File: src/rtl/cpu_ctrl_pkg.sv
// Shared definitions for the CPU control unit: opcodes, state encoding, ALU codes, IR fields.
// CTRL_LOGIC_OPS_EN adds the and/xor opcodes to the ALU instruction set.
package cpu_ctrl_pkg;

    typedef enum logic [1:0] {
        StIdle = 2'd0,
        StT1   = 2'd1,
        StT2   = 2'd2,
        StT3   = 2'd3
    } state_e;

    localparam logic [2:0] OpMv  = 3'b000;
    localparam logic [2:0] OpMvi = 3'b001;
    localparam logic [2:0] OpAdd = 3'b010;
    localparam logic [2:0] OpSub = 3'b011;
    localparam logic [2:0] OpAnd = 3'b100;
    localparam logic [2:0] OpXor = 3'b101;

    localparam logic [1:0] AluAdd = 2'b00;
    localparam logic [1:0] AluSub = 2'b01;
    localparam logic [1:0] AluAnd = 2'b10;
    localparam logic [1:0] AluXor = 2'b11;

    localparam int unsigned OpMsb = 8;
    localparam int unsigned OpLsb = 6;
    localparam int unsigned XMsb  = 5;
    localparam int unsigned XLsb  = 3;
    localparam int unsigned YMsb  = 2;
    localparam int unsigned YLsb  = 0;

    // True for opcodes that use the three-step A/G ALU sequence.
    function automatic logic is_alu_op(logic [2:0] op);
`ifdef CTRL_LOGIC_OPS_EN
        return (op == OpAdd) || (op == OpSub) || (op == OpAnd) || (op == OpXor);
`else
        return (op == OpAdd) || (op == OpSub);
`endif
    endfunction

    function automatic logic [1:0] alu_code(logic [2:0] op);
        case (op)
            OpSub:   return AluSub;
`ifdef CTRL_LOGIC_OPS_EN
            OpAnd:   return AluAnd;
            OpXor:   return AluXor;
`endif
            default: return AluAdd;
        endcase
    endfunction

endpackage

File: src/rtl/onehot_dec3to8.sv
// 3-to-8 one-hot decoder with enable; output is all zeros when disabled.
module onehot_dec3to8 (
    input  logic [2:0] sel,
    input  logic       en,
    output logic [7:0] onehot
);

    always_comb begin
        onehot = '0;
        if (en) begin
            onehot[sel] = 1'b1;
        end
    end

endmodule

File: src/rtl/cpu_control_unit.sv
// Multi-cycle control FSM for the 16-bit CPU datapath (mv, mvi, add, sub; and/xor when
// CTRL_LOGIC_OPS_EN is defined). Controls are combinational from state and IR.
module cpu_control_unit
    import cpu_ctrl_pkg::*;
#(
    parameter int unsigned DATA_W = 16,
    parameter int unsigned IR_W   = 9
) (
    input  logic              clk,
    input  logic              rst,
    input  logic              run,
    input  logic [DATA_W-1:0] din,
    output logic [7:0]        r_in,
    output logic [7:0]        r_out,
    output logic              din_out,
    output logic              a_in,
    output logic              g_in,
    output logic              g_out,
    output logic [1:0]        alu_op,
    output logic              busy,
    output logic              done,
    output logic              illegal
);

    state_e          state_q, state_d;
    logic [IR_W-1:0] ir_q;
    logic [2:0]      opcode, x_sel, y_sel;
    logic [2:0]      rin_sel, rout_sel;
    logic            rin_en, rout_en;

    // Upper din bits carry immediate data only; they never reach the control logic.
    logic unused_din;
    assign unused_din = ^din[DATA_W-1:IR_W];

    assign opcode = ir_q[OpMsb:OpLsb];
    assign x_sel  = ir_q[XMsb:XLsb];
    assign y_sel  = ir_q[YMsb:YLsb];

    always_ff @(posedge clk or posedge rst) begin
        if (rst) begin
            state_q <= StIdle;
            ir_q    <= '0;
        end else begin
            state_q <= state_d;
            if (state_q == StIdle && run) begin
                ir_q <= din[IR_W-1:0];
            end
        end
    end

    always_comb begin
        state_d  = state_q;
        rin_en   = 1'b0;
        rin_sel  = x_sel;
        rout_en  = 1'b0;
        rout_sel = y_sel;
        din_out  = 1'b0;
        a_in     = 1'b0;
        g_in     = 1'b0;
        g_out    = 1'b0;
        alu_op   = AluAdd;
        busy     = 1'b1;
        done     = 1'b0;
        illegal  = 1'b0;

        unique case (state_q)
            StIdle: begin
                busy = 1'b0;
                if (run) begin
                    state_d = StT1;
                end
            end
            StT1: begin
                if (opcode == OpMv) begin
                    rout_en = 1'b1;
                    rin_en  = 1'b1;
                    done    = 1'b1;
                    state_d = StIdle;
                end else if (opcode == OpMvi) begin
                    din_out = 1'b1;
                    rin_en  = 1'b1;
                    done    = 1'b1;
                    state_d = StIdle;
                end else if (is_alu_op(opcode)) begin
                    rout_en  = 1'b1;
                    rout_sel = x_sel;
                    a_in     = 1'b1;
                    state_d  = StT2;
                end else begin
                    illegal = 1'b1;
                    done    = 1'b1;
                    state_d = StIdle;
                end
            end
            StT2: begin
                rout_en = 1'b1;
                g_in    = 1'b1;
                alu_op  = alu_code(opcode);
                state_d = StT3;
            end
            StT3: begin
                g_out   = 1'b1;
                rin_en  = 1'b1;
                done    = 1'b1;
                state_d = StIdle;
            end
            default: state_d = StIdle;
        endcase
    end

    onehot_dec3to8 u_rin_dec (
        .sel    (rin_sel),
        .en     (rin_en),
        .onehot (r_in)
    );

    onehot_dec3to8 u_rout_dec (
        .sel    (rout_sel),
        .en     (rout_en),
        .onehot (r_out)
    );

endmodule
File: config.mk
export PLATFORM = ihp-sg13g2
export DESIGN_NAME = cpu_control_unit
export DESIGN_NICKNAME = d
export VERILOG_FILES = /design/src/rtl/cpu_ctrl_pkg.sv /design/src/rtl/onehot_dec3to8.sv /design/src/rtl/cpu_control_unit.sv
export SDC_FILE = /design/constraint.sdc
export NUM_CORES = 1
export LEC_CHECK = 0
export BUFFER_PORTS_ARGS = -buffer_cell sg13g2_buf_2
export CORE_AREA = 22 22 85 88
export CTS_CLUSTER_SIZE = 4
export DETAILED_ROUTE_END_ITERATION = 12
export DIE_AREA = 0 0 107 110
export PLACE_DENSITY = 0.64
export SLEW_MARGIN = 30
export SYNTH_ARGS = -nofsm -noshare
export SYNTH_HDL_FRONTEND = slang
export SYNTH_SLANG_ARGS = --single-unit
File: constraint.sdc
create_clock -name clk -period 1.1 [get_ports clk]
set_clock_uncertainty 0.05 [all_clocks]
set_input_delay 0.22 -clock clk [delete_from_list [all_inputs] [get_ports clk]]
set_output_delay 0.22 -clock clk [all_outputs]
set_load 0.03 [all_outputs]
# After elaboration in Yosys (flattened, before gate mapping)
# Cells that the tools add are included.
[op_classes]
reduce_logical = 6
order_cmp = 4
mux = 38
n_eq_ne = 7
[ops]
columns = ["operator", "count"]
rows = [
  ["1-bit two-way mux", 22],
  ["8-bit two-way mux", 2],
  ["3-bit two-way mux", 4],
  ["3-bit by 4-bit less-than comparator with 1-bit output (second input constant)", 2],
  ["2-bit two-way mux", 4],
  ["2-bit one-hot mux with 4 select lines", 1],
  ["1-bit demux with 3-bit select", 2],
  ["3-bit by 2-bit equality test with 1-bit output (second input constant)", 2],
  ["3-bit by 1-bit greater-or-equal comparator with 1-bit output (second input constant)", 2],
  ["1-bit one-hot mux with 2 select lines", 3],
  ["2-bit equality test (second input constant)", 2],
  ["3-bit by 1-bit equality test with 1-bit output (second input constant)", 1],
  ["1-bit logical AND", 3],
  ["3-bit logical NOT", 1],
  ["2-bit by 1-bit equality test with 1-bit output (second input constant)", 1],
  ["2-bit logical NOT", 1],
  ["2-bit inequality test (second input constant)", 1],
  ["1-bit logical OR", 1],
]
[totals]
out_inout_bits = 25
wordCells = 57
regBits = 11

# Logic depth before layout (Yosys ltp)
# Gate-level depths: netlist (run 1).
[logic_depth]
word_depth = 11
mapped_depth = 4
depth_no_buf = 4

# Modules after synthesis
# Synthesis (run 1) repeated with hierarchy kept, for this count alone.
[unflattened]
hier_cells = 77
hier_area_um2 = 1242.9
[by_module_without_submodules]
columns = ["module", "n_inst", "seq_area_each_um2", "area_per_inst_um2", "cells_each"]
rows = [
  ["cpu_control_unit", 1, 538.9, 1003.4, 51],
  ["onehot_dec3to8", 2, 0.0, 119.8, 13],
]

# Worst setup path before layout (run 1)
# Ideal clock, no wire load.
[synth_timing]
path_kind = "reg2out"
start = "reg state_q[1]"
end = "out r_out[0]"
path_stages_with_launch = 5
required_ps = 830
setup_slack_ps = -225
t_arrival_ps = 1055
cell_sequence = "dfrbpq_1 nand2b_1 nor2_1 a221oi_1 and3_1"
[synth_between]
elab_chain_cells = 7
word_cells_on_any_way = 10
cone_classes = "order compare: 2; eq/ne: 2; mux: 5; reduce/logical: 1"
[synth_rtl]
columns = ["element", "line", "rtl"]
rows = [
  ["from (decl)", "cpu_control_unit.sv:25", "state_e state_q, state_d;"],
  ["from (signal assigned)", "cpu_control_unit.sv:41", "state_q <= StIdle;"],
  ["from (signal assigned)", "cpu_control_unit.sv:44", "state_q <= state_d;"],
  ["2-bit by 1-bit equality test with 1-bit output", "cpu_control_unit.sv:66", "unique case (state_q)"],
  ["3-bit two-way mux", "cpu_control_unit.sv:66", ""],
  ["3-bit by 4-bit less-than comparator with 1-bit output (implied by the code) / 3-bit by 1-bit greater-or-equal comparator with 1-bit output (equally long branches)", "onehot_dec3to8.sv:11", "onehot[sel] = 1'b1;"],
  ["1-bit logical AND (implied by the code)", "onehot_dec3to8.sv:11", ""],
  ["1-bit two-way mux (implied by the code)", "onehot_dec3to8.sv:11", ""],
  ["1-bit demux with 3-bit select", "onehot_dec3to8.sv:11", ""],
  ["8-bit two-way mux (*)", "onehot_dec3to8.sv:10", "if (en) begin"],
  ["to (decl)", "cpu_control_unit.sv:14", "output logic [7:0] r_out,"],
]
# Mark *: on every way between the ends. The rest lies on a longest branch, timed or not.

# Final worst setup path (run 1)
[layout_timing]
start = "reg state_q[0]"
end = "out r_out[1]"
# The elaborated chain is that of the path after synthesis.

==> impl_metrics.json, run 1 <==
{
  "result_of_the_run": "finished, violations left",
  "failed_checks": "setup timing",
  "globalRouteTotalUtil": 0.0421,
  "setup.worst_path.class": "register to output pin",
  "rsz0062_at_grt": "yes",
  "synthesis.nets": 108,
  "post_synth_num_cell_types": 21,
  "initial_utilization": 0.328,
  "layout_min_cycle_time_ns": 1.46,
  "timing.hold.worst.class": "input port to register",
  "setup_viol": 19,
  "post-dp-hpwl_mm": 2.84,
  "wire_per_inst_um": 22.3,
  "design.die.area_mm2": 0.0118,
  "type_of_origin_of_the_critical_path": "register",
  "cts.sinks": 11,
  "synth_cells": 89,
  "first_global_vias": 864,
  "share_of_the_yosys_chip_area_belonging_to_registers": 0.407,
  "switching_share": 0.358,
  "gp_congestion": 0.487,
  "worst_hold_path.num_cells": 2,
  "postSynthRegisterBits": 11,
  "fin_crit_sh": 1.33,
  "critPathMaxFanout": 4,
  "worst_r2r_startpoint": "state_q[1]",
  "worst_relative_slew_slack": 0.927,
  "cell_int_power_mw": 1.62,
  "design.final.nets": 178,
  "power_per_cell_area_mw_per_mm2": 1110,
  "area_occupied_by_registers_um2": 544,
  "setup_ws_ns": -0.359,
  "timing.critical_path.required_ns": 0.83,
  "post_route_cells_drive_above_1_share": 0.468,
  "worstSkewPairLatency_ns": 0.17,
  "ant_nets": 0,
  "slew_viol_final": 0,
  "port_buffers": 35,
  "area_growth_syn_to_layout_pct": 71.6,
  "n_fill_cell": 238,
  "grt_start_max_net_pins": 9,
  "totalPowerFinal_mw": 2.53,
  "grt_pass1_wl_mm": 5.34,
  "leakage_nw": 130,
  "power_frac_clock": 0.056,
  "tightestPinTransition_ns": 0.183,
  "clock_tree.root_cell": "sg13g2_buf_2",
  "tritoncts": "built",
  "multi_input_area_um2": 777,
  "htree_levels": 1,
  "postCtsHoldBufs": 0,
  "via_count": 819,
  "tapCellCount": 0,
  "wl_metal2_mm": 2.06,
  "antenna_found_initial": 0,
  "seq_pwr_share": 0.351,
  "placedCellCount": 147,
  "std_cell_rows": 17,
  "reg2reg_depth": 5,
  "clock_tree.buffer_depth": 2,
  "cts.clk_slew.worst_paths_ns": 0.07,
  "crit_path_end_kind": "output pin",
  "boundaryPins": 44,
  "grt-ovfl-total": 0,
  "hold_path.startpoint": "din[6]",
  "antenna_diode_count": 0,
  "vias_per_cell": 5.18,
  "first_pass_iters": 4,
  "fmaxAchievable_mhz": 685,
  "numCtsBuffers": 3,
  "power_switching_mw": 0.906,
  "final_core_utilization": 0.563,
  "drt-initial-drc-count": 53,
  "whs_ns": 0.186,
  "metal4WireLength_um": 49,
  "max_cap_violations": 0,
  "synth_warnings": 1,
  "detail_route.wirelength_mm": 3.52,
  "timing.final.hold_violations": 0,
  "die_height_um": 110,
  "layout.cells.non_filler": 158,
  "postSynthAreaPerCell_um2": 14.9,
  "worst_ir_drop_vdd_mv": 8.84,
  "drc": 0,
  "worst-endpoint-arrival_ns": 1.19,
  "coreArea_mm2": 0.00404,
  "die_w_um": 107,
  "drv_fanout": 0,
  "rr_endpoint": "ir_q[4]",
  "routed-wl-metal3_mm": 1.41,
  "syn-cell-area_mm2": 0.00132,
  "hold_path_end": "ir_q[6]",
  "power_frac_comb": 0.594,
  "timing.reg2reg.setup_slack_ns": 0.10
}
==> area by class of cell <==
class / instances / share of cell area
clock inverter: 1 / 0.00239
sequential: 11 / 0.239
multi-input combinational: 62 / 0.342
clock buffer: 3 / 0.0120
timing repair buffer: 69 / 0.374
inverter: 11 / 0.0271
tie: 1 / 0.00319
==> registers in the layout, indices dropped and copies added, names as in the netlist <==
register / flops
state_q: 2
ir_q: 9
==> cell families (layout without fill, tap and decap cells) <==
kind of cell / count (synthesis) / after routing / synth area share
other cells: 1 / 1 / 0.00548
mux: 9 / 9 / 0.123
flops: 11 / 11 / 0.407
simple gates: 38 / 38 / 0.279
buf+inv: 15 / 84 / 0.0671
compound gates: 15 / 15 / 0.118
==> stage by stage <==
stage	instance area (um2)	setup slack, ns	setup TNS, ns
final	2270	-0.359	-3.85
after global routing	2270	-0.455	-5.77
after CTS	2180	-0.318	-3.67
after detailed placement	1870	-0.180	-1.12
after global placement	1870	-0.140	-0.836
after floorplan	1360	-0.113	-0.386
==> worst max-delay path by stage <==
| stage | startpoint | endpoint | slack (ns) | cells past startpoint |
|---|---|---|---|---|
| after floorplan | state_q[0] | r_out[0] | -0.11 | 4 |
| after global placement | state_q[0] | r_out[0] | -0.14 | 6 |
| after detailed placement | state_q[0] | r_out[0] | -0.18 | 6 |
| after CTS | state_q[0] | r_out[1] | -0.32 | 6 |
| after global routing | state_q[0] | r_out[1] | -0.46 | 6 |
| final | state_q[0] | r_out[1] | -0.36 | 6 |
==> power groups by stage <==
| stage | registers (mW) | clock network [mW] | logic, mW |
|---|---|---|---|
| after global routing | 0.904 | 0.159 | 1.63 |
| after CTS | 0.887 | 0.144 | 1.43 |
| after floorplan | 0.898 | 0 | 0.734 |
| after detailed placement | 0.901 | 0 | 1.17 |
| final | 0.887 | 0.141 | 1.50 |
| after global placement | 0.897 | 0 | 1.15 |
==> synth_stat cells <==
cell             instances  share of area
sg13g2_nor4_1            3          0.025
sg13g2_mux2_1            9           0.12
sg13g2_dfrbpq_1         11           0.41
sg13g2_or2_2             1         0.0082
sg13g2_a21oi_1           4          0.027
sg13g2_a22oi_1           2          0.016
sg13g2_nand3b_1          1         0.0096
sg13g2_o21ai_1           6          0.041
sg13g2_and3_1            4          0.038
sg13g2_nor3_1            4          0.027
sg13g2_nand2b_1          4          0.027
sg13g2_and2_1           10          0.068
sg13g2_tielo             1         0.0055
sg13g2_nand3_1           3          0.021
sg13g2_nand2_1           1         0.0055
sg13g2_or2_1             2          0.014
sg13g2_nor2_1            3          0.016
sg13g2_a221oi_1          3          0.033
sg13g2_nor2b_2           2          0.019
sg13g2_buf_1             4          0.022
sg13g2_inv_1            11          0.045
==> critical path: stages (launching register included) <==
cell,delay [ns]
sg13g2_dfrbpq_2,0.21
sg13g2_nor2b_2,0.14
sg13g2_nand3b_1,0.15
sg13g2_buf_1,0.10
sg13g2_a22oi_1,0.16
sg13g2_and3_2,0.19
sg13g2_buf_8,0.08
==> layer usage <==
metal,share of wire,track usage,up-vias
Metal1,-,-,449
Metal2,0.58,0.117,355
Metal3,0.40,0.0580,15
Metal4,0.014,0,0
Metal5,0,0,-
==> placed cells by master, fill, tap and decap left out, drive strengths merged <==
master	n
a21oi	4
a221oi	3
a22oi	2
and2	10
and3	4
buf	72
dfrbpq	11
inv	12
mux2	9
nand2	1
nand2b	4
nand3	3
nand3b	1
nor2	3
nor2b	2
nor3	4
nor4	3
o21ai	6
or2	3
tielo	1
==> repair_timing <==
action                     CTS  global route
setup buffers                5             3
setup endpoints to repair   20            22
pin swaps                   14             9
cloned                       0             0
gates resized for setup     35            14
No activity file was read; power rests on OpenSTA's default activity.
==> run 2, diff against run 1 <==
--- a/config.mk
+++ b/config.mk
@@ -8,2 +8,3 @@
 export BUFFER_PORTS_ARGS = -buffer_cell sg13g2_buf_2
+export CAP_MARGIN = 20
 export CORE_AREA = 22 22 85 88
==> constraint.sdc (replaced) <==
create_clock -name clk -period 1.1 [get_ports clk]
set_clock_uncertainty 0.05 [all_clocks]
set_input_delay 0.11 -clock clk [delete_from_list [all_inputs] [get_ports clk]]
set_output_delay 0.11 -clock clk [all_outputs]
set_load 0.03 [all_outputs]
==> run 2 against run 1 <==
Net effect:
- the flow still finishes with violations (setup timing)
- design area down 0.72%
- cell count down 0.63%
- setup slack better by 0.12 ns
- sequential share of layout area up 0.25 points
- flip-flop and latch count unchanged
- critical endpoint unchanged
- combinational power about the same
- utilization down 0.40 points
==> impl_metrics.json, run 2 (synthesis gave the netlist of run 1 again) <==
{
  "whs_ns": 0.0847,
  "crit_path_end_kind": "output pin",
  "antenna_diode_count": 0,
  "tapCellCount": 0,
  "design.final.nets": 177,
  "clock_tree.root_cell": "sg13g2_buf_2",
  "post-dp-hpwl_mm": 2.96,
  "tritoncts": "built",
  "detail_route.wirelength_mm": 3.72,
  "ant_nets": 0,
  "vias_per_cell": 5.35,
  "grt-ovfl-total": 0,
  "setup_ws_ns": -0.238,
  "cts.clk_slew.worst_paths_ns": 0.07,
  "setup.worst_path.class": "register to output pin",
  "reg.largest.list": "ir_q (9), state_q (2)",
  "fin_crit_sh": 1.22,
  "slew_viol_final": 0,
  "drc": 0,
  "placedCellCount": 148,
  "coreArea_mm2": 0.00404,
  "layout_min_cycle_time_ns": 1.34,
  "globalRouteTotalUtil": 0.0442,
  "detailedPlace.worstSlack_ns": -0.0317,
  "cts.sinks": 11,
  "timing.hold.worst.class": "input port to register",
  "largest_register_ff_count": 9,
  "gp_congestion": 0.500,
  "grt_pass1_wl_mm": 5.74,
  "htree_levels": 1,
  "fmaxAchievable_mhz": 747,
  "layout.cells.most_common": "sg13g2_buf_2",
  "first_global_vias": 869,
  "multi_input_area_um2": 777,
  "clock_tree.buffer_depth": 2,
  "numCtsBuffers": 3,
  "die_w_um": 107,
  "registers.top_by_ff_count": "ir_q",
  "initial_utilization": 0.328,
  "power_per_cell_area_mw_per_mm2": 1130,
  "drv_fanout": 0,
  "leakage_nw": 135,
  "postCtsHoldBufs": 0,
  "max_cap_violations": 0,
  "die_height_um": 110,
  "via_count": 840,
  "failed_checks": "setup timing",
  "wire_per_inst_um": 23.7,
  "tightestPinTransition_ns": 0.199,
  "drt-initial-drc-count": 59,
  "type_of_origin_of_the_critical_path": "register",
  "area_occupied_by_registers_um2": 546,
  "worst_ir_drop_vdd_mv": 8.38,
  "boundaryPins": 44,
  "timing.final.hold_violations": 0,
  "area_growth_syn_to_layout_pct": 70.4,
  "post_route_setup_tns_ns": -2.16,
  "layout.cells.non_filler": 157,
  "setup_viol": 16,
  "rsz0062_at_grt": "yes",
  "first_pass_iters": 4,
  "n_fill_cell": 213,
  "std_cell_rows": 17,
  "post_route_cells_drive_above_1_share": 0.471,
  "worstSkewPairLatency_ns": 0.16,
  "result_of_the_run": "finished, violations left",
  "worst-endpoint-arrival_ns": 1.18,
  "leading_cell_types_in_the_layout_fill_and_taps_excluded": "33 x sg13g2_buf_2, 20 x sg13g2_buf_1, 17 x sg13g2_buf_8, 11 x sg13g2_inv_1",
  "critPathMaxFanout": 4,
  "timing.critical_path.required_ns": 0.94,
  "grt_start_max_net_pins": 9,
  "design.die.area_mm2": 0.0118,
  "worst_relative_slew_slack": 0.921,
  "port_buffers": 35,
  "antenna_found_initial": 0
}
## run 2: path summary, 6_finish.rpt
| check | startpoint | end | slack (ns) | cells past startpoint |
|---|---|---|---|---|
| worst min register to register | ir_q[1] | ir_q[1] | 0.30 | 1 |
| worst min-delay path | din[3] | ir_q[3] | 0.08 | 2 |
| worst max-delay path | ir_q[7] | r_out[1] | -0.24 | 6 |
| min in group asynchronous | rst | ir_q[3] | 0.16 | 2 |
| worst max register to register | state_q[1] | ir_q[0] | 0.12 | 5 |
| max in group asynchronous | rst | ir_q[2] | 0.64 | 3 |
## run 2: repair_timing
item / 4_1_cts / 5_1_grt
setup buffers: 3 / 3
setup endpoints to repair: 17 / 20
pin swaps: 13 / 11
gates resized for setup: 31 / 24
cloned: 0 / 0
## run 2: through the flow
step,util,instance area [um2],power (mW)
after floorplan,-,1330,1.60
after global placement,0.457,1850,2.03
after detailed placement,0.457,1850,2.07
after CTS,0.519,2100,2.38
after global routing,0.559,2260,2.70
final,0.559,2260,2.54
## run 2: layout make-up
class,count,share of cell area
flip-flops and latches,11,0.242
inverters,11,0.0273
repair buffers,68,0.369
multi-input cells,62,0.344
clock buffers,3,0.0121
tie cells,1,0.00322
clock inverters,1,0.00241
## run 2: worst max-delay path, cell delays in order (launching register included)
cell	delay, ns
sg13g2_dfrbpq_2	0.23
sg13g2_nor2b_2	0.14
sg13g2_buf_2	0.10
sg13g2_nand3_1	0.09
sg13g2_a22oi_1	0.18
sg13g2_and3_1	0.19
sg13g2_buf_8	0.09
## run 2: routing by layer
metal   vias up  track usage  wire length (um)
Metal4        0            0               146
Metal1      451            -                 -
Metal3       28       0.0573              1350
Metal2      361        0.127              2220
Metal5        -            0                 0
## run 2: power breakdown
part	internal, mW	switching (mW)	total, mW
Combinational	0.756	0.743	1.50
Clock	0.0573	0.0811	0.138
Sequential	0.805	0.100	0.906
Total	1.62	0.925	2.54
==> run 3, diff against run 2 <==
Settings changed: CORE_AREA 22 22 85 88 to 18 18 81 84, DIE_AREA 0 0 107 110 to 0 0 99 102.
==> run 3 against run 2 <==
Net effect:
- the flow still finishes with violations (setup timing)
- global-route usage is 0.50 points higher
- first-iteration DRC count down 37%
- setup slack worse by 0.0015 ns
- via count is 3.1% lower
- critical path type unchanged
- critical endpoint is now r_out[3]
- largest cell class unchanged
- highest routed layer unchanged
==> impl_metrics.json, run 3 (synthesis gave the netlist of run 1 again) <==
{
  "result_of_the_run": "finished, violations left",
  "failed_checks": "setup timing",
  "gp_congestion": 0.491,
  "clock_tree.root_cell": "sg13g2_buf_2",
  "cts.sinks": 11,
  "worst_ir_drop_vdd_mv": 12.3,
  "setup_viol": 17,
  "power_per_cell_area_mw_per_mm2": 1130,
  "timing.final.hold_violations": 0,
  "timing.critical_path.slowest_cell_delay_ns": 0.22,
  "registers.top_by_ff_count": "ir_q",
  "layout_min_cycle_time_ns": 1.34,
  "die_w_um": 99,
  "via_count": 814,
  "htree_levels": 1,
  "postCtsHoldBufs": 0,
  "grt_start_max_net_pins": 9,
  "placedCellCount": 147,
  "worst_relative_slew_slack": 0.917,
  "area_occupied_by_registers_um2": 546,
  "layout.cells.most_common": "sg13g2_buf_2",
  "drt-initial-drc-count": 37,
  "globalRouteTotalUtil": 0.0492,
  "cell_int_power_mw": 1.58,
  "boundaryPins": 44,
  "design.final.nets": 177,
  "rr_endpoint": "ir_q[1]",
  "setup.worst_path.class": "register to output pin",
  "grt-ovfl-total": 0,
  "power_frac_comb": 0.580,
  "worst_r2r_startpoint": "state_q[1]",
  "worstPathCellList": "nor2b_2 -> nand3_1 -> a221oi_1 -> and2_2 -> buf_8",
  "leakage_nw": 132,
  "worst-endpoint-arrival_ns": 1.18,
  "rsz0062_at_grt": "yes",
  "first_global_vias": 816,
  "n_fill_cell": 231,
  "switching_share": 0.366,
  "die_height_um": 102,
  "detailedPlace.worstSlack_ns": -0.0512,
  "first_pass_iters": 4,
  "post_route_setup_tns_ns": -2.62,
  "cell_type_of_the_slowest_stage_on_the_worst_timing_path": "sg13g2_dfrbpq_2",
  "post-dp-hpwl_mm": 2.77,
  "antenna_diode_count": 0,
  "worst_hold_path.num_cells": 2,
  "clock_tree.buffer_depth": 2,
  "area_growth_syn_to_layout_pct": 66.6,
  "hold_path_end": "ir_q[5]",
  "layout.cells.non_filler": 157,
  "std_cell_rows": 17,
  "type_of_origin_of_the_critical_path": "register",
  "wire_per_inst_um": 22.7,
  "timing.critical_path.required_ns": 0.94,
  "timing.reg2reg.setup_slack_ns": 0.13,
  "power_switching_mw": 0.913,
  "grt_pass1_wl_mm": 5.34,
  "totalPowerFinal_mw": 2.49,
  "initial_utilization": 0.330,
  "critPathMaxFanout": 6,
  "power_frac_clock": 0.057,
  "timing.hold.worst.class": "input port to register",
  "slew_viol_final": 0,
  "multi_input_area_um2": 757,
  "antenna_found_initial": 0,
  "detail_route.wirelength_mm": 3.56,
  "seq_pwr_share": 0.363,
  "tightestPinTransition_ns": 0.208,
  "tritoncts": "built",
  "tapCellCount": 0,
  "reg.largest.list": "ir_q (9), state_q (2)",
  "max_cap_violations": 0,
  "design.die.area_mm2": 0.0101,
  "reg2reg_depth": 5,
  "drv_fanout": 0,
  "numCtsBuffers": 3,
  "port_buffers": 35,
  "fin_crit_sh": 1.22,
  "fmaxAchievable_mhz": 747,
  "coreArea_mm2": 0.00401,
  "post_route_cells_drive_above_1_share": 0.439,
  "vias_per_cell": 5.18,
  "setup_ws_ns": -0.239,
  "final_core_utilization": 0.550,
  "largest_register_ff_count": 9,
  "crit_path_end_kind": "output pin",
  "hold_path.startpoint": "din[5]",
  "worstSkewPairLatency_ns": 0.17,
  "ant_nets": 0,
  "leading_cell_types_in_the_layout_fill_and_taps_excluded": "31 x sg13g2_buf_2, 23 x sg13g2_buf_1, 15 x sg13g2_buf_8, 12 x sg13g2_inv_1, 9 x sg13g2_mux2_1",
  "drc": 0,
  "cts.clk_slew.worst_paths_ns": 0.07
}
run 3: layout make-up:
type | count | share of cell area
repair buffers | 68 | 0.364
multi-input cells | 62 | 0.343
flip-flops and latches | 11 | 0.248
inverters | 11 | 0.0271
clock buffers | 3 | 0.0123
tie cells | 1 | 0.00329
clock inverters | 1 | 0.00247
run 3: layer usage:
metal,GRT usage,routed length [um]
Metal2,0.137,2160
Metal3,0.0669,1390
Metal4,0,7
Metal5,0,0
run 3: what timing repair did:
| item | CTS | global route |
|---|---|---|
| resized for setup | 32 | 15 |
| setup buffers | 2 | 5 |
| setup endpoints to repair | 17 | 19 |
| pin swaps | 11 | 9 |
run 3: worst max-delay path by stage:
stage / startpoint / end / slack, ns / cells after the start
floorplan: state_q[0] / r_out[0] / -0.005 / 4
global placement: ir_q[8] / r_out[1] / -0.004 / 6
detailed placement: state_q[0] / r_out[3] / -0.05 / 6
CTS: state_q[0] / r_out[3] / -0.22 / 6
global route: ir_q[7] / r_out[3] / -0.35 / 5
finish: ir_q[7] / r_out[3] / -0.24 / 5
run 3: through the flow:
| step | cell area (um2) | hold slack [ns] |
|---|---|---|
| 6_report | 2210 | 0.0740 |
| 3_3_place_gp | 1830 | 0.249 |
| 4_1_cts | 2070 | 0.0710 |
| 3_5_place_dp | 1830 | 0.256 |
| 2_1_floorplan | 1330 | 0.175 |
| 5_1_grt | 2210 | 0.0563 |
run 3: power groups by stage:
stage | clock network, mW | logic [mW] | registers (mW)
6_report | 0.142 | 1.45 | 0.904
5_1_grt | 0.159 | 1.56 | 0.923
4_1_cts | 0.143 | 1.30 | 0.908
3_5_place_dp | 0 | 1.13 | 0.908
3_3_place_gp | 0 | 1.10 | 0.901
2_1_floorplan | 0 | 0.711 | 0.893
run 3: worst max-delay path, delay by kind of cell, from the launching register on:
family | cells | cell delay [ns]
flops | 1 | 0.22
compound gates | 1 | 0.22
buf+inv | 1 | 0.08
simple gates | 3 | 0.48
